This design was run with modified .lib files in place of the original ASAP7 PDK's. Gate delays, capacitances and power were changed (see the excerpt below), so these are not the results of the original ASAP7. The PDK's .lef, .gds and wire RC files are unchanged.

File: src/rtl/cpu_run_ctrl_pkg.sv
// ============================================================================
// Module  : run_ctrl_pkg
// Brief   : Shared state encoding and command opcodes for cpu_run_ctrl.
// Rev     : 1.0  initial release
// ============================================================================
`default_nettype none

package run_ctrl_pkg;

  typedef enum logic [1:0] {
    ST_RST_HOLD = 2'd0,
    ST_HALTED   = 2'd1,
    ST_RUNNING  = 2'd2,
    ST_STEPPING = 2'd3
  } state_t;

  localparam logic [1:0] OP_RUN   = 2'd0;
  localparam logic [1:0] OP_HALT  = 2'd1;
  localparam logic [1:0] OP_STEP  = 2'd2;
  localparam logic [1:0] OP_RESET = 2'd3;

endpackage

`default_nettype wire

File: src/rtl/cpu_run_ctrl_sat_counter.sv
// ============================================================================
// Module  : sat_counter
// Brief   : Up-counter with enable and synchronous clear; sticks at all-ones.
// Rev     : 1.0  initial release
// ============================================================================
`default_nettype none

module sat_counter #(
  parameter int WIDTH = 16
) (
  input  logic             clk,
  input  logic             rst_n,
  input  logic             en,
  input  logic             clr,
  output logic [WIDTH-1:0] count
);

  logic [WIDTH-1:0] r_count;

  always_ff @(posedge clk or negedge rst_n) begin
    if (!rst_n) begin
      r_count <= '0;
    end else if (clr) begin
      r_count <= '0;
    end else if (en && (r_count != '1)) begin
      r_count <= r_count + 1'b1;
    end
  end

  assign count = r_count;

endmodule

`default_nettype wire

File: src/rtl/cpu_run_ctrl.sv
// ============================================================================
// Module  : cpu_run_ctrl
// Brief   : Core reset stretcher and clock-enable run control (run/halt/
//           step/soft reset). Optional PC breakpoint under RUN_CTRL_BP_EN.
// Rev     : 1.0  initial release
// ============================================================================
`default_nettype none

module cpu_run_ctrl
  import run_ctrl_pkg::*;
#(
  parameter int RST_HOLD = 4,
  parameter int CNT_W    = 16,
  parameter int PC_W     = 32,
  parameter bit AUTO_RUN = 1'b1
) (
  input  logic             clk,
  input  logic             rst_n,
  input  logic             cmd_valid,
  output logic             cmd_ready,
  input  logic [1:0]       cmd_op,
  input  logic [CNT_W-1:0] cmd_cnt,
  input  logic [PC_W-1:0]  cpu_pc,
  output logic             cpu_rst_n,
  output logic             cpu_ce,
  output logic             halted,
  output logic [CNT_W-1:0] cycle_cnt
`ifdef RUN_CTRL_BP_EN
  ,
  input  logic [PC_W-1:0]  bp_addr,
  input  logic             bp_en,
  output logic             bp_hit
`endif
);

  localparam int HOLD_W = (RST_HOLD > 1) ? $clog2(RST_HOLD) : 1;
  localparam logic [HOLD_W-1:0] c_hold_last = HOLD_W'(RST_HOLD - 1);

  state_t             r_state, w_state_nxt;
  logic [HOLD_W-1:0]  r_hold_cnt, w_hold_nxt;
  logic [CNT_W-1:0]   r_step_rem, w_step_nxt;
  logic               r_cpu_rst_n;
  logic               w_run_state, w_bp_mask, w_cpu_ce;
  logic               w_cmd_fire, w_clr_cnt, w_resume;

  assign w_run_state = (r_state == ST_RUNNING) || (r_state == ST_STEPPING);
  assign w_cpu_ce    = w_run_state && !w_bp_mask;
  assign w_cmd_fire  = cmd_valid && cmd_ready;

  always_comb begin
    w_state_nxt = r_state;
    w_hold_nxt  = r_hold_cnt;
    w_step_nxt  = r_step_rem;
    w_clr_cnt   = 1'b0;
    w_resume    = 1'b0;
    unique case (r_state)
      ST_RST_HOLD: begin
        if (r_hold_cnt == c_hold_last) begin
          w_state_nxt = AUTO_RUN ? ST_RUNNING : ST_HALTED;
          w_hold_nxt  = '0;
        end else begin
          w_hold_nxt = r_hold_cnt + 1'b1;
        end
      end
      ST_STEPPING: begin
        if (w_cpu_ce) begin
          w_step_nxt = r_step_rem - 1'b1;
          if (r_step_rem == CNT_W'(1)) w_state_nxt = ST_HALTED;
        end
      end
      default: ;
    endcase

    if (w_bp_mask) w_state_nxt = ST_HALTED;

    // An accepted command overrides step completion and breakpoint stops.
    if (w_cmd_fire) begin
      case (cmd_op)
        OP_RUN: begin
          w_state_nxt = ST_RUNNING;
          w_resume    = 1'b1;
        end
        OP_HALT: w_state_nxt = ST_HALTED;
        OP_STEP: begin
          w_resume = 1'b1;
          if (cmd_cnt != '0) begin
            w_state_nxt = ST_STEPPING;
            w_step_nxt  = cmd_cnt;
          end else begin
            w_state_nxt = ST_HALTED;
          end
        end
        default: begin
          w_state_nxt = ST_RST_HOLD;
          w_hold_nxt  = '0;
          w_clr_cnt   = 1'b1;
        end
      endcase
    end
  end

  always_ff @(posedge clk or negedge rst_n) begin
    if (!rst_n) begin
      r_state     <= ST_RST_HOLD;
      r_hold_cnt  <= '0;
      r_step_rem  <= '0;
      r_cpu_rst_n <= 1'b0;
    end else begin
      r_state     <= w_state_nxt;
      r_hold_cnt  <= w_hold_nxt;
      r_step_rem  <= w_step_nxt;
      r_cpu_rst_n <= (w_state_nxt != ST_RST_HOLD);
    end
  end

  sat_counter #(
    .WIDTH (CNT_W)
  ) u_cycle_cnt (
    .clk   (clk),
    .rst_n (rst_n),
    .en    (w_cpu_ce),
    .clr   (w_clr_cnt),
    .count (cycle_cnt)
  );

`ifdef RUN_CTRL_BP_EN
  logic r_resume_skip;
  logic r_bp_hit;

  // Skip the compare on the first cycle after resuming so the core can leave bp_addr.
  assign w_bp_mask = bp_en && (cpu_pc == bp_addr) && w_run_state && !r_resume_skip;

  always_ff @(posedge clk or negedge rst_n) begin
    if (!rst_n) begin
      r_resume_skip <= 1'b0;
      r_bp_hit      <= 1'b0;
    end else begin
      r_resume_skip <= w_resume;
      if (w_clr_cnt || w_resume) begin
        r_bp_hit <= 1'b0;
      end else if (w_bp_mask) begin
        r_bp_hit <= 1'b1;
      end
    end
  end

  assign bp_hit = r_bp_hit;
`else
  logic w_unused_bp;
  assign w_bp_mask   = 1'b0;
  assign w_unused_bp = ^{cpu_pc, w_resume};
`endif

  assign cpu_ce    = w_cpu_ce;
  assign cpu_rst_n = r_cpu_rst_n;
  assign halted    = (r_state == ST_HALTED);
  assign cmd_ready = (r_state != ST_RST_HOLD);

endmodule

`default_nettype wire

File: config.mk
export PLATFORM = asap7
export DESIGN_NAME = cpu_run_ctrl
export DESIGN_NICKNAME = d
export VERILOG_FILES = /design/src/rtl/cpu_run_ctrl_pkg.sv /design/src/rtl/cpu_run_ctrl_sat_counter.sv /design/src/rtl/cpu_run_ctrl.sv
export SDC_FILE = /design/constraint.sdc
export NUM_CORES = 1
export LEC_CHECK = 0
export BUFFER_PORTS_ARGS = -buffer_cell BUFx2_ASAP7_75t_R
export CAP_MARGIN = 20
export CORE_MARGIN = 0.75
export CORE_UTILIZATION = 53
export CORNER = TC
export DETAILED_ROUTE_END_ITERATION = 6
export GPL_ROUTABILITY_DRIVEN = 0
export HOLD_SLACK_MARGIN = 2.0
export PLACE_DENSITY = 0.82
export REMOVE_ABC_BUFFERS = 1
export SYNTH_ARGS = -nofsm -noshare
export SYNTH_HDL_FRONTEND = slang
export SYNTH_SLANG_ARGS = --single-unit
export TC_NLDM_LIB_FILES = /design/modified/asap7sc7p5t_AO_RVT_TT_nldm_211120.lib /design/modified/asap7sc7p5t_INVBUF_RVT_TT_nldm_220122.lib /design/modified/asap7sc7p5t_OA_RVT_TT_nldm_211120.lib /design/modified/asap7sc7p5t_SIMPLE_RVT_TT_nldm_211120.lib /design/modified/asap7sc7p5t_SEQ_RVT_TT_nldm_220123.lib
File: constraint.sdc
# times in ps, capacitances in fF
create_clock -name clk -period 320 [get_ports clk]
set_input_delay 48 -clock clk [delete_from_list [all_inputs] [get_ports clk]]
set_output_delay 48 -clock clk [all_outputs]
set_load 1 [all_outputs]
File: asap7_excerpts/config.mk
# From asap7/config.mk (excerpt)
# A value set with ?= is a default, which the design's own settings replace.
export DONT_USE_CELLS          = *x1p*_ASAP7* *xp*_ASAP7*
export DONT_USE_CELLS          += SDF* ICG*
export PLACE_DENSITY ?= 0.60
export MIN_ROUTING_LAYER       ?= M2
export MIN_CLK_ROUTING_LAYER   ?= M4
export MAX_ROUTING_LAYER       ?= M7
File: asap7_excerpts/tech.lef
# From asap7/lef/asap7_tech_1x_201209.lef (excerpt)
LAYER M1
  TYPE ROUTING ;
  DIRECTION VERTICAL ;
  PITCH 0.036 ;
  WIDTH 0.018 ;
END M1
LAYER M2
  TYPE ROUTING ;
  DIRECTION HORIZONTAL ;
  WIDTH 0.018 ;
  PITCH 0.045 0.036 ;
END M2
LAYER M3
  TYPE ROUTING ;
  DIRECTION VERTICAL ;
  PITCH 0.036 ;
  WIDTH 0.018 ;
END M3
LAYER M4
  TYPE ROUTING ;
  DIRECTION HORIZONTAL ;
  PITCH 0.048 ;
  WIDTH 0.024 ;
END M4
LAYER M5
  TYPE ROUTING ;
  DIRECTION VERTICAL ;
  PITCH 0.048 ;
  WIDTH 0.024 ;
END M5
LAYER M6
  TYPE ROUTING ;
  DIRECTION HORIZONTAL ;
  PITCH 0.064 ;
  WIDTH 0.032 ;
END M6
LAYER M7
  TYPE ROUTING ;
  DIRECTION VERTICAL ;
  PITCH 0.064 ;
  WIDTH 0.032 ;
  TYPE ROUTING ;
  DIRECTION VERTICAL ;
END M7
# From asap7/lef/asap7sc7p5t_28_R_1x_220121a.lef (excerpt)
SITE asap7sc7p5t
  CLASS CORE ;
  SIZE 0.054 BY 0.270 ;
END asap7sc7p5t
File: asap7_excerpts/setRC.tcl
# From asap7/setRC.tcl (excerpt)
# kohm/um and fF/um, for estimates until the routed wires are extracted.
set_layer_rc -layer M2 -resistance 4.62311E-02 -capacitance 1.84542E-01
set_layer_rc -layer M3 -resistance 3.63251E-02 -capacitance 1.53955E-01
set_layer_rc -layer M4 -resistance 2.03083E-02 -capacitance 1.89434E-01
set_layer_rc -layer M5 -resistance 1.93005E-02 -capacitance 1.71593E-01
set_layer_rc -layer M6 -resistance 1.18619E-02 -capacitance 1.76146E-01
set_layer_rc -layer M7 -resistance 1.25311E-02 -capacitance 1.47030E-01
set_wire_rc -signal -resistance 3.23151E-02 -capacitance 1.73323E-01
set_wire_rc -clock -resistance 5.13971E-02 -capacitance 1.44549E-01
File: asap7_excerpts/modified/cells.lib
/* Modified .lib (not the original ASAP7 values) */
/* An excerpt, not the whole library; the values are the modified ones that the flow read. Cells:
   for some kinds of gate, the type with the most instances after synthesis of run 1. It also covers
   part of the worst setup path after synthesis of run 1. Delay tables are given for some arcs of
   that path, cut to the rows and columns near its slews and loads. Further tables are examples,
   with their first few index points only. Units and nominal conditions, the same in each file, are
   given once. Other cells, attributes and tables are omitted. */
/* /design/modified/asap7sc7p5t_AO_RVT_TT_nldm_211120.lib (modified) */
library (asap7sc7p5t_AO_RVT_TT_nldm_211120) {
  delay_model : table_lookup;
  capacitive_load_unit (1,ff);
  leakage_power_unit : "1pW";
  time_unit : "1ps";
  voltage_unit : "1V";
  nom_voltage : 0.7;
  lu_table_template (delay_template_7x7_x1) {
    variable_1 : input_net_transition;
    variable_2 : total_output_net_capacitance;
  }
  cell (AO21x1_ASAP7_75t_R) {
    area : 0.08748;
    leakage_power () {
      value : 154.093;
    }
    pin (Y) {
      direction : output;
      function : "(A1 * A2) + (B)";
      timing () {
        related_pin : "A1";
        timing_sense : positive_unate;
        timing_type : combinational;
        cell_rise (delay_template_7x7_x1) {
          index_1 ("5, 10, 20");
          index_2 ("0.72, 1.44");
          values ( \
            "12.9579, 15.5013", \
            "13.819, 16.361", \
            "15.4005, 17.9453" \
          );
        }
      }
    }
    pin (A1) {
      direction : input;
      capacitance : 0.533784;
      rise_capacitance : 0.533784;
      fall_capacitance : 0.52558;
    }
    pin (A2) {
      direction : input;
      capacitance : 0.547219;
      rise_capacitance : 0.547219;
      fall_capacitance : 0.546826;
    }
    pin (B) {
      direction : input;
      capacitance : 0.547908;
      rise_capacitance : 0.54193;
      fall_capacitance : 0.547908;
    }
  }
}
/* /design/modified/asap7sc7p5t_INVBUF_RVT_TT_nldm_220122.lib (modified) */
library (asap7sc7p5t_INVBUF_RVT_TT_nldm_211120) {
  lu_table_template (delay_template_7x7_x1) {
    variable_1 : input_net_transition;
    variable_2 : total_output_net_capacitance;
  }
  cell (BUFx2_ASAP7_75t_R) {
    area : 0.0729;
    leakage_power () {
      value : 121.419;
    }
    pin (Y) {
      direction : output;
      function : "A";
    }
    pin (A) {
      direction : input;
      capacitance : 0.614421;
      rise_capacitance : 0.614421;
      fall_capacitance : 0.614364;
    }
  }
  cell (BUFx6f_ASAP7_75t_R) {
    area : 0.1458;
    pin (Y) {
      direction : output;
      function : "A";
      timing () {
        related_pin : "A";
        timing_sense : positive_unate;
        timing_type : combinational;
        cell_fall (delay_template_7x7_x1) {
          index_1 ("5, 10, 20");
          index_2 ("2.88, 5.76, 11.52, 23.04");
          values ( \
            "15.2216, 17.3801, 20.9895, 27.4323", \
            "16.9784, 19.1388, 22.7555, 29.2081", \
            "20.41, 22.5397, 26.1568, 32.5941" \
          );
        }
      }
    }
    pin (A) {
      direction : input;
      capacitance : 1.3833;
      rise_capacitance : 1.38194;
      fall_capacitance : 1.3833;
    }
  }
  cell (INVx1_ASAP7_75t_R) {
    area : 0.04374;
    leakage_power () {
      value : 42.9734;
    }
    pin (Y) {
      direction : output;
      function : "!A";
      timing () {
        related_pin : "A";
        timing_sense : negative_unate;
        timing_type : combinational;
        cell_rise (delay_template_7x7_x1) {
          index_1 ("5, 10, 20");
          index_2 ("0.72, 1.44");
          values ( \
            "6.14736, 8.75871", \
            "7.74243, 10.3382", \
            "10.3179, 13.5891" \
          );
        }
      }
    }
    pin (A) {
      direction : input;
      capacitance : 0.793508;
      rise_capacitance : 0.793508;
      fall_capacitance : 0.793148;
    }
  }
}
/* /design/modified/asap7sc7p5t_OA_RVT_TT_nldm_211120.lib (modified) */
library (asap7sc7p5t_OA_RVT_TT_nldm_211120) {
  lu_table_template (delay_template_7x7_x1) {
    variable_1 : input_net_transition;
    variable_2 : total_output_net_capacitance;
  }
  power_lut_template (power_template_7x7_x1) {
    variable_1 : input_transition_time;
    variable_2 : total_output_net_capacitance;
  }
  cell (OA211x2_ASAP7_75t_R) {
    area : 0.11664;
    pin (Y) {
      direction : output;
      function : "(A1 * B * C) + (A2 * B * C)";
      timing () {
        related_pin : "A2";
        timing_sense : positive_unate;
        timing_type : combinational;
        cell_fall (delay_template_7x7_x1) {
          index_1 ("10, 20");
          index_2 ("1.44, 2.88");
          values ( \
            "23.3498, 26.1604", \
            "25.4134, 28.2209" \
          );
        }
      }
    }
    pin (A1) {
      direction : input;
      capacitance : 0.42464;
      rise_capacitance : 0.420317;
      fall_capacitance : 0.42464;
    }
    pin (A2) {
      direction : input;
      capacitance : 0.44971;
      rise_capacitance : 0.449486;
      fall_capacitance : 0.44971;
    }
    pin (B) {
      direction : input;
      capacitance : 0.342616;
      rise_capacitance : 0.342616;
      fall_capacitance : 0.337168;
    }
    pin (C) {
      direction : input;
      capacitance : 0.351875;
      rise_capacitance : 0.351875;
      fall_capacitance : 0.344395;
    }
  }
  cell (OAI21x1_ASAP7_75t_R) {
    area : 0.11664;
    leakage_power () {
      value : 200.322;
    }
    pin (Y) {
      direction : output;
      function : "(!A1 * !A2) + (!B)";
      internal_power () {
        related_pin : "B";
        when : "(!A1 * A2)";
        rise_power (power_template_7x7_x1) {
          index_1 ("5, 10, 20");
          index_2 ("0.72, 1.44");
          values ( \
            "0.384218, 0.388345", \
            "0.373027, 0.3805", \
            "0.368163, 0.370347" \
          );
        }
      }
    }
    pin (A1) {
      direction : input;
      capacitance : 0.967788;
      rise_capacitance : 0.967788;
      fall_capacitance : 0.954434;
    }
    pin (A2) {
      direction : input;
      capacitance : 0.828672;
      rise_capacitance : 0.828672;
      fall_capacitance : 0.828607;
    }
    pin (B) {
      direction : input;
      capacitance : 1.0881;
      rise_capacitance : 1.08624;
      fall_capacitance : 1.0881;
    }
  }
}
/* /design/modified/asap7sc7p5t_SIMPLE_RVT_TT_nldm_211120.lib (modified) */
library (asap7sc7p5t_SIMPLE_RVT_TT_nldm_211120) {
  lu_table_template (delay_template_7x7_x1) {
    variable_1 : input_net_transition;
    variable_2 : total_output_net_capacitance;
  }
  power_lut_template (power_template_7x7_x1) {
    variable_1 : input_transition_time;
    variable_2 : total_output_net_capacitance;
  }
  cell (AND2x2_ASAP7_75t_R) {
    area : 0.08748;
    leakage_power () {
      value : 181.241;
    }
    pin (Y) {
      direction : output;
      function : "(A * B)";
      timing () {
        related_pin : "A";
        timing_sense : positive_unate;
        timing_type : combinational;
        cell_rise (delay_template_7x7_x1) {
          index_1 ("5, 10");
          index_2 ("1.44, 2.88");
          values ( \
            "15.6973, 18.5918", \
            "16.6758, 19.5616" \
          );
        }
      }
    }
    pin (A) {
      direction : input;
      capacitance : 0.449493;
      rise_capacitance : 0.449493;
      fall_capacitance : 0.437196;
    }
    pin (B) {
      direction : input;
      capacitance : 0.489479;
      rise_capacitance : 0.489203;
      fall_capacitance : 0.489479;
    }
  }
  cell (NAND2x1_ASAP7_75t_R) {
    area : 0.08748;
    leakage_power () {
      value : 151.451;
    }
    pin (Y) {
      direction : output;
      function : "(!A) + (!B)";
      timing () {
        related_pin : "A";
        timing_sense : negative_unate;
        timing_type : combinational;
        cell_rise (delay_template_7x7_x1) {
          index_1 ("5, 10, 20");
          index_2 ("0.72, 1.44");
          values ( \
            "5.91495, 7.60454", \
            "6.89272, 8.63778", \
            "8.9779, 10.6901" \
          );
        }
      }
    }
    pin (A) {
      direction : input;
      capacitance : 1.20802;
      rise_capacitance : 1.20802;
      fall_capacitance : 1.16384;
    }
    pin (B) {
      direction : input;
      capacitance : 1.2082;
      rise_capacitance : 1.20639;
      fall_capacitance : 1.2082;
    }
  }
  cell (NOR2x1_ASAP7_75t_R) {
    area : 0.08748;
    leakage_power () {
      value : 141.969;
    }
    pin (Y) {
      direction : output;
      function : "(!A * !B)";
      timing () {
        related_pin : "A";
        timing_sense : negative_unate;
        timing_type : combinational;
        cell_rise (delay_template_7x7_x1) {
          index_1 ("5, 10, 20");
          index_2 ("0.72, 1.44, 2.88");
          values ( \
            "6.55228, 8.53302, 12.4351", \
            "7.6138, 9.61018, 13.5326", \
            "9.2992, 11.5207, 15.4641" \
          );
        }
      }
    }
    pin (A) {
      direction : input;
      capacitance : 1.11151;
      rise_capacitance : 1.06975;
      fall_capacitance : 1.11151;
    }
    pin (B) {
      direction : input;
      capacitance : 1.12907;
      rise_capacitance : 1.12907;
      fall_capacitance : 1.12633;
    }
  }
  cell (OR2x2_ASAP7_75t_R) {
    area : 0.08748;
    pin (Y) {
      direction : output;
      function : "(A) + (B)";
      timing () {
        related_pin : "A";
        timing_sense : positive_unate;
        timing_type : combinational;
        cell_fall (delay_template_7x7_x1) {
          index_1 ("20, 40");
          index_2 ("1.44, 2.88, 5.76");
          values ( \
            "24.2698, 27.3186, 32.3794", \
            "28.406, 31.4805, 36.5971" \
          );
        }
      }
    }
    pin (A) {
      direction : input;
      capacitance : 0.526986;
      rise_capacitance : 0.515276;
      fall_capacitance : 0.526986;
    }
    pin (B) {
      direction : input;
      capacitance : 0.541595;
      rise_capacitance : 0.541595;
      fall_capacitance : 0.540341;
    }
  }
  cell (OR4x1_ASAP7_75t_R) {
    area : 0.10206;
    leakage_power () {
      value : 104.816;
    }
    pin (Y) {
      direction : output;
      function : "(A) + (B) + (C) + (D)";
    }
    pin (A) {
      direction : input;
      capacitance : 0.620022;
      rise_capacitance : 0.620022;
      fall_capacitance : 0.616198;
    }
    pin (B) {
      direction : input;
      capacitance : 0.573929;
      rise_capacitance : 0.562717;
      fall_capacitance : 0.573929;
    }
    pin (C) {
      direction : input;
      capacitance : 0.569688;
      rise_capacitance : 0.55851;
      fall_capacitance : 0.569688;
    }
    pin (D) {
      direction : input;
      capacitance : 0.589921;
      rise_capacitance : 0.576984;
      fall_capacitance : 0.589921;
    }
  }
  cell (TIEHIx1_ASAP7_75t_R) {
    area : 0.04374;
    leakage_power () {
      value : 1.4117;
    }
    pin (H) {
      direction : output;
      function : "1";
    }
  }
  cell (XNOR2x2_ASAP7_75t_R) {
    area : 0.16038;
    leakage_power () {
      value : 295.671;
    }
    pin (Y) {
      direction : output;
      function : "(A * B) + (!A * !B)";
      timing () {
        related_pin : "A";
        timing_sense : positive_unate;
        timing_type : combinational;
        when : "B";
        cell_rise (delay_template_7x7_x1) {
          index_1 ("5, 10, 20");
          index_2 ("1.44, 2.88");
          values ( \
            "12.5127, 14.6244", \
            "13.1724, 15.2839", \
            "14.457, 16.5614" \
          );
        }
      }
      internal_power () {
        related_pin : "B";
        when : "!A";
        rise_power (power_template_7x7_x1) {
          index_1 ("5, 10");
          index_2 ("1.44, 2.88, 5.76");
          values ( \
            "0.528866, 0.537331, 0.545649", \
            "0.524591, 0.532705, 0.540718" \
          );
        }
      }
    }
    pin (A) {
      direction : input;
      capacitance : 1.06992;
      rise_capacitance : 1.06523;
      fall_capacitance : 1.06992;
    }
    pin (B) {
      direction : input;
      capacitance : 1.03438;
      rise_capacitance : 1.03438;
      fall_capacitance : 0.919347;
    }
  }
}
/* /design/modified/asap7sc7p5t_SEQ_RVT_TT_nldm_220123.lib (modified) */
library (asap7sc7p5t_SEQ_RVT_TT_nldm_220123) {
  lu_table_template (delay_template_7x7) {
    variable_1 : input_net_transition;
    variable_2 : total_output_net_capacitance;
  }
  power_lut_template (passive_power_template_7x1) {
    variable_1 : input_transition_time;
  }
  cell (DFFASRHQNx1_ASAP7_75t_R) {
    area : 0.37908;
    leakage_power () {
      value : 233.73;
    }
    pin (QN) {
      direction : output;
      function : "IQN";
      timing () {
        related_pin : "CLK";
        timing_sense : non_unate;
        timing_type : rising_edge;
        cell_fall (delay_template_7x7) {
          index_1 ("5, 10");
          index_2 ("2.88, 5.76, 11.52");
          values ( \
            "46.3791, 55.6453, 70.5594", \
            "47.5723, 56.8384, 71.7559" \
          );
        }
      }
    }
    pin (CLK) {
      direction : input;
      capacitance : 0.532334;
      rise_capacitance : 0.532334;
      fall_capacitance : 0.53026;
      internal_power () {
        when : "(!D * !RESETN * !SETN * !QN)";
        rise_power (passive_power_template_7x1) {
          index_1 ("5, 10, 20");
          values ( \
            "0.213611, 0.211286, 0.207382" \
          );
        }
      }
    }
    pin (D) {
      direction : input;
      capacitance : 0.645931;
      rise_capacitance : 0.645931;
      fall_capacitance : 0.642568;
    }
    pin (RESETN) {
      direction : input;
      capacitance : 0.850758;
      rise_capacitance : 0.850758;
      fall_capacitance : 0.847923;
    }
    pin (SETN) {
      direction : input;
      capacitance : 1.24137;
      rise_capacitance : 1.23883;
      fall_capacitance : 1.24137;
    }
    ff (IQN,IQNN) {
      clear : "!SETN";
      clocked_on : "CLK";
      next_state : "!D";
      preset : "!RESETN";
    }
  }
}
# results with the modified .lib
* Cells and area after synthesis of run 1, for the excerpt's cell types
** Cells by type
- DFFASRHQNx1 :: count 37, area 14.026 um2
- AND2x2 :: count 22, area 1.925 um2
- INVx1 :: count 21, area 0.919 um2
- XNOR2x2 :: count 19, area 3.047 um2
- AO21x1 :: count 18, area 1.575 um2
- OAI21x1 :: count 17, area 1.983 um2
- NOR2x1 :: count 8, area 0.700 um2
- BUFx2 :: count 8, area 0.583 um2
- OR4x1 :: count 7, area 0.714 um2
- OA211x2 :: count 6, area 0.700 um2
- OR2x2 :: count 4, area 0.350 um2
- BUFx6f :: count 3, area 0.437 um2
- NAND2x1 :: count 3, area 0.262 um2
- TIEHIx1 :: count 1, area 0.044 um2
- other types (12) :: count 47, area 4.666 um2
- total :: count 221, area 31.930 um2

* Worst setup path after synthesis of run 1, arc by arc
OpenSTA, ideal clock, no wires.
** Launch
- Path kind :: register to register
- Clock arrival at the launching flip-flop :: 0.0 ps
** Arcs
- DFFASRHQNx1 :: pins CLK -> QN, edge in and out rise -> fall, slew at the input 0.0 ps, load 4.93 fF, cell delay 51.8 ps, arrival at the output 51.8 ps
- OR4x2 :: pins D -> Y, edge in and out fall -> fall, slew at the input 35.3 ps, load 4.13 fF, cell delay 52.4 ps, arrival at the output 104.2 ps
- OR2x2 :: pins A -> Y, edge in and out fall -> fall, slew at the input 24.0 ps, load 1.72 fF, cell delay 25.7 ps, arrival at the output 129.9 ps
- OR3x2 :: pins B -> Y, edge in and out fall -> fall, slew at the input 10.9 ps, load 2.21 fF, cell delay 33.7 ps, arrival at the output 163.6 ps
- BUFx6f :: pins A -> Y, edge in and out fall -> fall, slew at the input 15.3 ps, load 7.17 fF, cell delay 21.8 ps, arrival at the output 185.4 ps
- OA211x2 :: pins A2 -> Y, edge in and out fall -> fall, slew at the input 12.4 ps, load 1.38 fF, cell delay 23.7 ps, arrival at the output 209.1 ps
- BUFx6f :: pins A -> Y, edge in and out fall -> fall, slew at the input 10.9 ps, load 0.64 fF, cell delay 15.6 ps, arrival at the output 224.7 ps
** At the end point
- Arrival :: 224.7 ps
- Data required time :: 314.9 ps
- Setup slack :: 90.1 ps

# results with the modified .lib
==> flow_metrics.py, run 1 <==
metrics = {
    "critical_path": {
        "crit_slowest_cell": "DFFASRHQNx1",
        "crit_path_start": "u_cycle_cnt.count[0]",
        "worst-path-max-fanout": 11,
        "critPathKind": "reg -> reg",
        "critPathRequiredTime_ps": 361,
        "end_kind": "register",
        "worst_setup_path_start_kind": "register",
        "crit_chain": "OR4x2, OR2x2, OR3x2, NAND2x1, AND4x1",
        "cpPeakStageDelay_ps": 62,
        "reg2reg_depth": 5,
        "cp-endpoint": "u_cycle_cnt.count[11]",
        "worstPathArrival_ps": 282,
        "reg2reg_slack_ps": 79,
        "worstReg2RegEnd": "u_cycle_cnt.count[11]",
        "r2r_start": "u_cycle_cnt.count[0]",
    },
    "die": {
        "die_w_um": 9.26,
        "die_area_um2": 85.8,
        "rows": 28,
        "coreArea_um2": 58.4,
        "dieHeight_um": 9.26,
        "io-pin-count": 73,
        "start_util": 0.547,
    },
    "clock_tree": {
        "clock_latency_ps": 54,
        "cts-htree-levels": 2,
        "cts_buffer_depth": 2,
        "postCtsSetupBuffers": 0,
        "numClockSinks": 37,
        "cts_hold_buf": 0,
        "cts_root_buffer": "BUFx2",
        "cts_tree": "built",
        "clk_pin_slew_ps": 38,
        "cts_buffers": 5,
        "cts_resized": 0,
    },
    "sta": {
        "hold_slack_ps": 9.72,
        "finalHoldViolCount": 0,
        "fin_setup_tns_ps": 0,
        "worstMarginPinSlew_ps": 173,
        "max_freq_mhz": 4150,
        "rsz0062_at_grt": "no",
        "fin_skew_ps": 5.26,
        "setup_viol": 0,
        "min_period_over_period": 0.753,
        "drv_slew": 0,
        "relSlewSlack": 0.461,
        "fin_crit_ps": 241,
    },
    "layout": {
        "diodes": 0,
        "finish.instance_area_um2": 37.6,
        "final_nets": 345,
        "post_route_cells_drive_above_1_share": 0.365,
        "num-fill-cells": 319,
        "fin_cells": 349,
        "syn2layout_area_growth_pct": 17.9,
    },
    "synth": {
        "synth_most_common_cell": "DFFASRHQNx1",
        "yosys-top-cells-count": "DFFASRHQNx1, AND2x2, INVx1",
        "synth_cells": 221,
        "synth.distinct_cells": 26,
        "async_flop_share": 1.00,
        "ys_ff_latch": 37,
        "ys_warn_count": 1,
        "synth.avg_cell_area_um2": 0.144,
        "ys_seq_area_frac": 0.439,
        "synth_flop_cell": "DFFASRHQNx1",
        "synthTopCellsByArea": "DFFASRHQNx1, XNOR2x2, OAI21x1",
        "yosysTopAreaCellShare": 0.439,
        "synth_area_um2": 31.9,
        "yosysTopAreaCell": "DFFASRHQNx1",
    },
    "power": {
        "cellLeakagePower_uw": 0.0281,
        "power_density_mw_per_mm2": 15100,
        "finalPower_uw": 567,
        "peakVddDrop_uv": 4030,
    },
    "detailed_routing": {
        "wl_m3_um": 284,
        "drt_pass1_iterations": 4,
        "vias_per_cell": 6.47,
        "top_layer_used": "M5",
        "drt-initial-drc-count": 28,
        "wl_m4_um": 40,
        "wl_per_cell_um": 1.59,
        "wl_m2_um": 201,
        "vias": 2259,
        "drc": 0,
        "ant_nets": 0,
        "wirelength_um": 554,
    },
    "placement": {
        "placed_area_um2": 36.9,
        "dp_hpwl_um": 407,
        "port_buffers": 40,
        "dp_cells": 341,
    },
    "outcome": {
        "status": "finished, final reports clean",
    },
    "global_route": {
        "grt_pass1_wl_um": 900,
        "grt_max_degree": 38,
        "grt_use_total": 0.0801,
        "grt_overflow": 0,
        "grt_pass1_vias": 2158,
    },
    "hold_path": {
        "holdPathStages": 2,
        "hold_path_class": "in -> reg",
    },
    "run": {
        "maxCapViolCount": 0,
    },
}
## critical path: cells and delay by family, from the launching register on
family | cells | cell delay (ps)
AND/OR/NAND/NOR | 5 | 164
flip-flops | 1 | 62
## how the worst min path moves through the flow
stage	startpoint	to	slack, ps
finish	cmd_valid	r_state[0]	10
global route	cmd_valid	r_state[0]	7
CTS	cmd_valid	r_state[0]	9
detailed placement	u_cycle_cnt.count[15]	u_cycle_cnt.count[15]	44
global placement	u_cycle_cnt.count[15]	u_cycle_cnt.count[15]	44
floorplan	rst_n	cpu_rst_n	33
## final cells by class
class / instances / area (µm²) / area share
clock buffers: 7 / 0.612 / 0.0163
well taps: 56 / 1.63 / 0.0434
multi-input cells: 150 / 15.8 / 0.421
clock inverters: 1 / 0.0729 / 0.00194
repair buffers: 40 / 2.92 / 0.0775
flip-flops and latches: 37 / 14.0 / 0.373
tie cells: 37 / 1.62 / 0.0430
inverters: 21 / 0.919 / 0.0244
## per-stage QoR
stage                      util  setup WS (ps)
after floorplan               -           97.3
after global placement    0.633           79.3
after detailed placement  0.633           77.6
after CTS                 0.645           81.9
after global routing      0.645           74.8
final                     0.645           79.0
## power breakdown
group	switching, µW	leakage, µW	internal (µW)
clock	51.4	0.000641	26.4
combinational	104	0.0226	175
sequential	59.7	0.00489	151
total	215	0.0281	352
## metal layers
| layer | GRT usage | vias to the layer above |
|---|---|---|
| M1 | - | 860 |
| M2 | 0.174 | 1240 |
| M3 | 0.164 | 123 |
| M4 | 0.0217 | 36 |
| M5 | 0.0307 | 0 |
| M6 | 0 | 0 |
| M7 | 0 | - |
## state kept, by name, summed over array words and instances, names as in the netlist
register           flops
r_step_rem            16
u_cycle_cnt.count     16
r_hold_cnt             2
r_state                2
cpu_rst_n              1
## cells in the final DEF, fill, tap and decap left out
cell type    instances
INVx3                1
AND4x1               8
XNOR2x2             19
OA21x2               3
OR4x2                1
DFFASRHQNx1         37
OR3x2                1
AND2x2              22
BUFx8                1
BUFx2               46
AND3x1              14
OR4x1                7
OAI21x1             17
OR5x1                2
OR2x2                4
TIEHIx1             37
NAND2x1              3
OR3x1                7
AND5x1               3
OA211x2              6
NOR2x1               8
OA22x2               1
INVx1               21
AND3x2               2
AOI21x1              4
AO21x1              18
## kinds of logic (layout without fill, tap and decap cells)
logic type                after synthesis  in the layout  synth area share
xor gates and xnor gates               19             19            0.0954
buffers and inverters                  33             69            0.0635
other                                   1             37           0.00137
AOI/OAI and AO/OA                      49             49             0.162
and+or+nand+nor                        82             82             0.238
DFF                                    37             37             0.439
Power figures use the tool's default switching activity.
==> run 2, diff against run 1 <==
Clock period 320 ps to 223 ps, I/O delays scaled along.
# results with the modified .lib
==> run 2 against run 1 <==
  * Design area rose by 6.0%
  * Die area unchanged
  * Combinational power is 63% higher
  * Clock skew is 1.6 ps higher
  * Critical endpoint is now u_cycle_cnt.count[7]
==> flow_metrics.py, run 2 (synthesis results as in run 1) <==
metrics = {
    "outcome": {
        "status": "finished, final reports clean",
    },
    "sta": {
        "finalHoldViolCount": 0,
        "setup_viol": 0,
        "worst_slack_ps": 11.6,
        "fin_crit_ps": 211,
        "relSlewSlack": 0.448,
        "fin_skew_ps": 6.81,
        "fin_setup_tns_ps": 0,
        "min_period_over_period": 0.948,
        "hold_slack_ps": 5.08,
        "drv_slew": 0,
        "rsz0062_at_grt": "no",
        "worstMarginPinSlew_ps": 177,
        "max_freq_mhz": 4730,
    },
    "detailed_routing": {
        "wl_per_cell_um": 1.55,
        "drc": 0,
        "wl_m3_um": 294,
        "drt-initial-drc-count": 42,
        "drt_pass1_iterations": 3,
        "wl_m4_um": 47,
        "vias_per_cell": 6.28,
        "wirelength_um": 583,
        "ant_nets": 0,
        "vias": 2368,
        "wl_m2_um": 214,
        "top_layer_used": "M5",
    },
    "critical_path": {
        "end_kind": "register",
        "critPathRequiredTime_ps": 265,
        "r2r_start": "u_cycle_cnt.count[3]",
        "reg2reg_slack_ps": 12,
        "worstPathArrival_ps": 253,
        "worst_setup_path_start_kind": "register",
        "critPathKind": "reg -> reg",
        "reg2reg_depth": 6,
        "worst-path-max-fanout": 5,
        "worstReg2RegEnd": "u_cycle_cnt.count[7]",
    },
    "placement": {
        "placed_area_um2": 38.5,
        "pre_cts_ws_ps": 10.6,
        "dp_hpwl_um": 430,
        "port_buffers": 40,
    },
    "hold_path": {
        "holdPathStages": 3,
        "min_to": "r_state[1]",
        "hold_path_class": "in -> reg",
        "min-delay-start": "cmd_op[1]",
    },
    "die": {
        "dieHeight_um": 9.26,
        "coreArea_um2": 58.4,
        "io-pin-count": 73,
        "die_w_um": 9.26,
        "start_util": 0.547,
        "rows": 28,
        "die_area_um2": 85.8,
    },
    "layout": {
        "final_common_cell": "BUFx2",
        "syn2layout_area_growth_pct": 25.0,
        "num-fill-cells": 312,
        "final_nets": 373,
        "diodes": 0,
        "multiInputGateArea_um2": 15.8,
        "post_route_cells_drive_above_1_share": 0.421,
        "final-seq-area_um2": 14.0,
        "mostFrequentLayoutCells": "BUFx2, DFFASRHQNx1, TIEHIx1",
        "finish.instance_area_um2": 39.9,
    },
    "clock_tree": {
        "cts_tree": "built",
        "clk_pin_slew_ps": 39,
        "clock_latency_ps": 54,
        "cts-htree-levels": 2,
        "cts_buffer_depth": 2,
        "cts_root_buffer": "BUFx2",
        "cts_resized": 0,
        "cts_buffers": 5,
        "numClockSinks": 37,
    },
    "power": {
        "peakVddDrop_uv": 4870,
        "cellLeakagePower_uw": 0.0314,
        "power_density_mw_per_mm2": 21000,
    },
    "global_route": {
        "grt_pass1_wl_um": 970,
        "grt_overflow": 0,
        "grt_pass1_vias": 2247,
        "grt_use_total": 0.0879,
        "grt_max_degree": 38,
    },
    "run": {
        "maxCapViolCount": 0,
    },
}
[run 2: cell types whose count changed in the layout (fill, tap and decap cells not counted)]
cell,delta
BUFx2,+11
BUFx3,+15
BUFx6f,+2
BUFx8,-1
INVx2,+2
INVx3,-1
[run 2: final cells by class]
class                   instances  share of cell area
tie cells                      37              0.0406
flip-flops and latches         37               0.351
well taps                      56              0.0409
repair buffers                 68               0.133
multi-input cells             150               0.397
inverters                      21              0.0230
clock inverters                 2             0.00292
clock buffers                   6              0.0110
[run 2: critical path, cell delays in order (launching register included)]
cell         delay, ps
DFFASRHQNx1         47
OR4x2               43
BUFx3               24
OR2x2               25
OR3x1               30
OAI21x1             10
AND3x1              21
[run 2: repair_timing]
action,CTS,global route
endpoints found under the hold margin,11,0
hold buffers,11,0
setup buffers,0,0
[run 2: per-stage QoR]
step	power (µW)	utilization	std cells
floorplan	636	-	245
global placement	731	0.660	358
detailed placement	737	0.660	358
CTS	839	0.684	377
global route	871	0.684	377
finish	839	0.684	377
[run 2: per-layer routing]
| metal | GRT usage | vias to the layer above |
|---|---|---|
| M7 | 0 | - |
| M6 | 0 | 0 |
| M5 | 0.0337 | 0 |
| M4 | 0.0265 | 33 |
| M3 | 0.176 | 144 |
| M2 | 0.194 | 1275 |
| M1 | - | 916 |
[run 2: power breakdown]
group,internal [µW],leakage (µW),total [µW],switching [µW]
clock,25.9,0.000450,100,74.5
combinational,277,0.0260,453,177
sequential,217,0.00489,285,68.7
total,519,0.0314,839,320
[run 2: worst max-delay path by stage]
stage / from / endpoint / slack [ps] / cells after the start
2_1_floorplan: u_cycle_cnt.count[0] / u_cycle_cnt.count[10] / 0.3 / 5
3_3_place_gp: cmd_cnt[3] / r_step_rem[8] / 11 / 7
3_5_place_dp: cmd_cnt[3] / r_step_rem[8] / 11 / 7
4_1_cts: u_cycle_cnt.count[3] / u_cycle_cnt.count[7] / 12 / 6
5_1_grt: u_cycle_cnt.count[0] / u_cycle_cnt.count[7] / 7 / 6
6_report: u_cycle_cnt.count[3] / u_cycle_cnt.count[7] / 12 / 6
==> run 3, diff against run 2 <==
Settings changed: ABC_AREA from default to 1, CORE_UTILIZATION 53 to 56, PLACE_DENSITY 0.82 to 0.83.
# results with the modified .lib
==> run 3 against run 2 <==
  * Die area up 19%
  * Sequential power up 7%
  * Fmax fell by 1.3%
  * Critical endpoint is now halted
  * Synthesized cell count grew 37%
  * Sequential cell count stayed put
  * Total power is 16% higher
  * First-iteration DRC count rose by 9.5%
  * Global-route usage shrank 0.13 points
  * Via count rose by 16%
  * Clock power barely moved
  * Combinational power grew 26%
==> flow_metrics.py, run 3 <==
metrics = {
    "outcome": {
        "status": "finished, final reports clean",
    },
    "clock_tree": {
        "cts_root_buffer": "BUFx2",
        "cts_buffer_depth": 2,
        "clk_pin_slew_ps": 35,
        "clock_latency_ps": 53,
        "postCtsSetupBuffers": 0,
        "cts-htree-levels": 2,
        "numClockSinks": 37,
        "cts_tree": "built",
        "cts_buffers": 5,
    },
    "critical_path": {
        "critPathKind": "reg -> out",
        "critPathRequiredTime_ps": 190,
        "reg2reg_slack_ps": 17,
        "worst-path-max-fanout": 5,
        "worstPathArrival_ps": 181,
        "worst_setup_path_start_kind": "register",
        "end_kind": "primary output",
    },
    "synth": {
        "yosys-top-cells-count": "NAND2x1, INVx1, DFFASRHQNx1",
        "ys_seq_area_frac": 0.339,
        "async_flop_share": 1.00,
        "yosysTopAreaCell": "DFFASRHQNx1",
        "ys_warn_count": 1,
        "yosysTopAreaCellShare": 0.339,
        "synth_area_um2": 41.3,
        "ys_ff_latch": 37,
        "synthTopCellsByArea": "DFFASRHQNx1, NAND2x1, NAND3x1",
        "synth_flop_cell": "DFFASRHQNx1",
        "synth_cells": 303,
        "synth.avg_cell_area_um2": 0.136,
        "synth_most_common_cell": "NAND2x1",
        "synth.distinct_cells": 24,
    },
    "detailed_routing": {
        "vias": 2756,
        "ant_nets": 0,
        "vias_per_cell": 5.88,
        "drt_pass1_iterations": 3,
        "wl_per_cell_um": 1.42,
        "wirelength_um": 667,
        "drc": 0,
        "drt-initial-drc-count": 46,
    },
    "placement": {
        "placed_area_um2": 47.4,
        "port_buffers": 40,
        "pre_cts_ws_ps": 22.2,
        "dp_hpwl_um": 515,
    },
    "sta": {
        "rsz0062_at_grt": "no",
        "setup_viol": 0,
        "min_period_over_period": 0.961,
        "worstMarginPinSlew_ps": 122,
        "max_freq_mhz": 4670,
        "relSlewSlack": 0.619,
        "finalHoldViolCount": 0,
        "fin_crit_ps": 214,
        "fin_skew_ps": 4.97,
        "drv_slew": 0,
        "worst_slack_ps": 8.81,
        "hold_slack_ps": 7.33,
    },
    "layout": {
        "finish.instance_area_um2": 49.3,
        "postLayoutCoreUtil": 0.690,
        "mostFrequentLayoutCells": "NAND2x1, BUFx2, INVx1",
        "diodes": 0,
        "num-fill-cells": 391,
        "final_nets": 459,
        "final_common_cell": "NAND2x1",
        "syn2layout_area_growth_pct": 19.2,
        "post_route_cells_drive_above_1_share": 0.278,
    },
    "die": {
        "rows": 31,
        "start_util": 0.579,
        "dieHeight_um": 10.1,
        "coreArea_um2": 71.4,
        "die_area_um2": 102,
        "io-pin-count": 73,
        "die_w_um": 10.1,
    },
    "global_route": {
        "grt_use_total": 0.0866,
        "grt_pass1_vias": 2692,
        "grt_overflow": 0,
        "grt_pass1_wl_um": 1130,
        "grt_max_degree": 38,
    },
    "power": {
        "cellLeakagePower_uw": 0.0403,
        "peakVddDrop_uv": 5150,
        "power_density_mw_per_mm2": 19800,
    },
    "run": {
        "maxCapViolCount": 0,
    },
    "hold_path": {
        "hold_path_class": "in -> reg",
    },
}
-- run 3: changes by cell type after synthesis, sizes merged, moves of 19 or more --
cell,delta
AND2,-19
XOR2,+21
INV,+25
NOR2,+26
NAND3,+31
NAND2,+71
-- run 3: layout make-up --
cell class | instances | area, µm² | share of cell area
Inverter | 46 | 2.07 | 0.0420
Multi-Input combinational cell | 211 | 24.0 | 0.487
Sequential cell | 37 | 14.0 | 0.285
Clock buffer | 8 | 0.583 | 0.0118
Tie cell | 37 | 1.62 | 0.0328
Timing Repair Buffer | 68 | 5.16 | 0.105
Tap cell | 62 | 1.81 | 0.0367
-- run 3: metrics by stage --
stage / power, µW / instances / setup TNS, ps
after CTS: 979 / 469 / 0
after detailed placement: 876 / 443 / 0
final: 975 / 469 / 0
after global routing: 1020 / 469 / 0
after global placement: 869 / 443 / 0
after floorplan: 781 / 331 / -380
-- run 3: worst paths after layout --
path                                from                     to  cells after the start
max                           r_state[1]                 halted                      3
min                            cmd_op[1]             r_state[0]                      3
max reg2reg                   r_state[1]         r_step_rem[14]                      8
min reg2reg                r_hold_cnt[1]          r_hold_cnt[1]                      2
max in group asynchronous          rst_n          r_step_rem[2]                      2
min in group asynchronous          rst_n  u_cycle_cnt.count[13]                      2
-- run 3: power breakdown --
group | leakage, µW | internal [µW] | switching, µW
logic | 0.0350 | 247 | 324
registers | 0.00485 | 211 | 92.4
clock network | 0.000486 | 30.2 | 70.1
total | 0.0403 | 488 | 487
-- run 3: layer usage --
layer,track usage,up-vias,wire length (µm)
M1,-,1100,-
M2,0.175,1533,239
M3,0.198,101,368
M4,0.0227,22,41
M5,0.0229,0,17
M6,0,0,0
M7,0,-,0
-- run 3: repair_timing --
action | in CTS | in global routing
hold buffers | 18 | 0
hold endpoints to repair | 19 | 0
resized for setup | 0 | 0
-- run 3: worst max-delay path, cell delays in order, from the launching register on --
cell and delay [ps]:
DFFASRHQNx1 64, INVx1 33, NOR2x1 11, BUFx2 20
-- run 3: logic make-up (layout without fill, tap and decap cells) --
kind of cell / Yosys count / in the layout / synth area share
AND/OR/NAND/NOR: 158 / 158 / 0.406
buffers and inverters: 54 / 122 / 0.0787
flip-flops: 37 / 37 / 0.339
AO/OA/AOI/OAI: 28 / 28 / 0.0780
XOR/XNOR: 25 / 25 / 0.0970
other: 1 / 37 / 0.00106
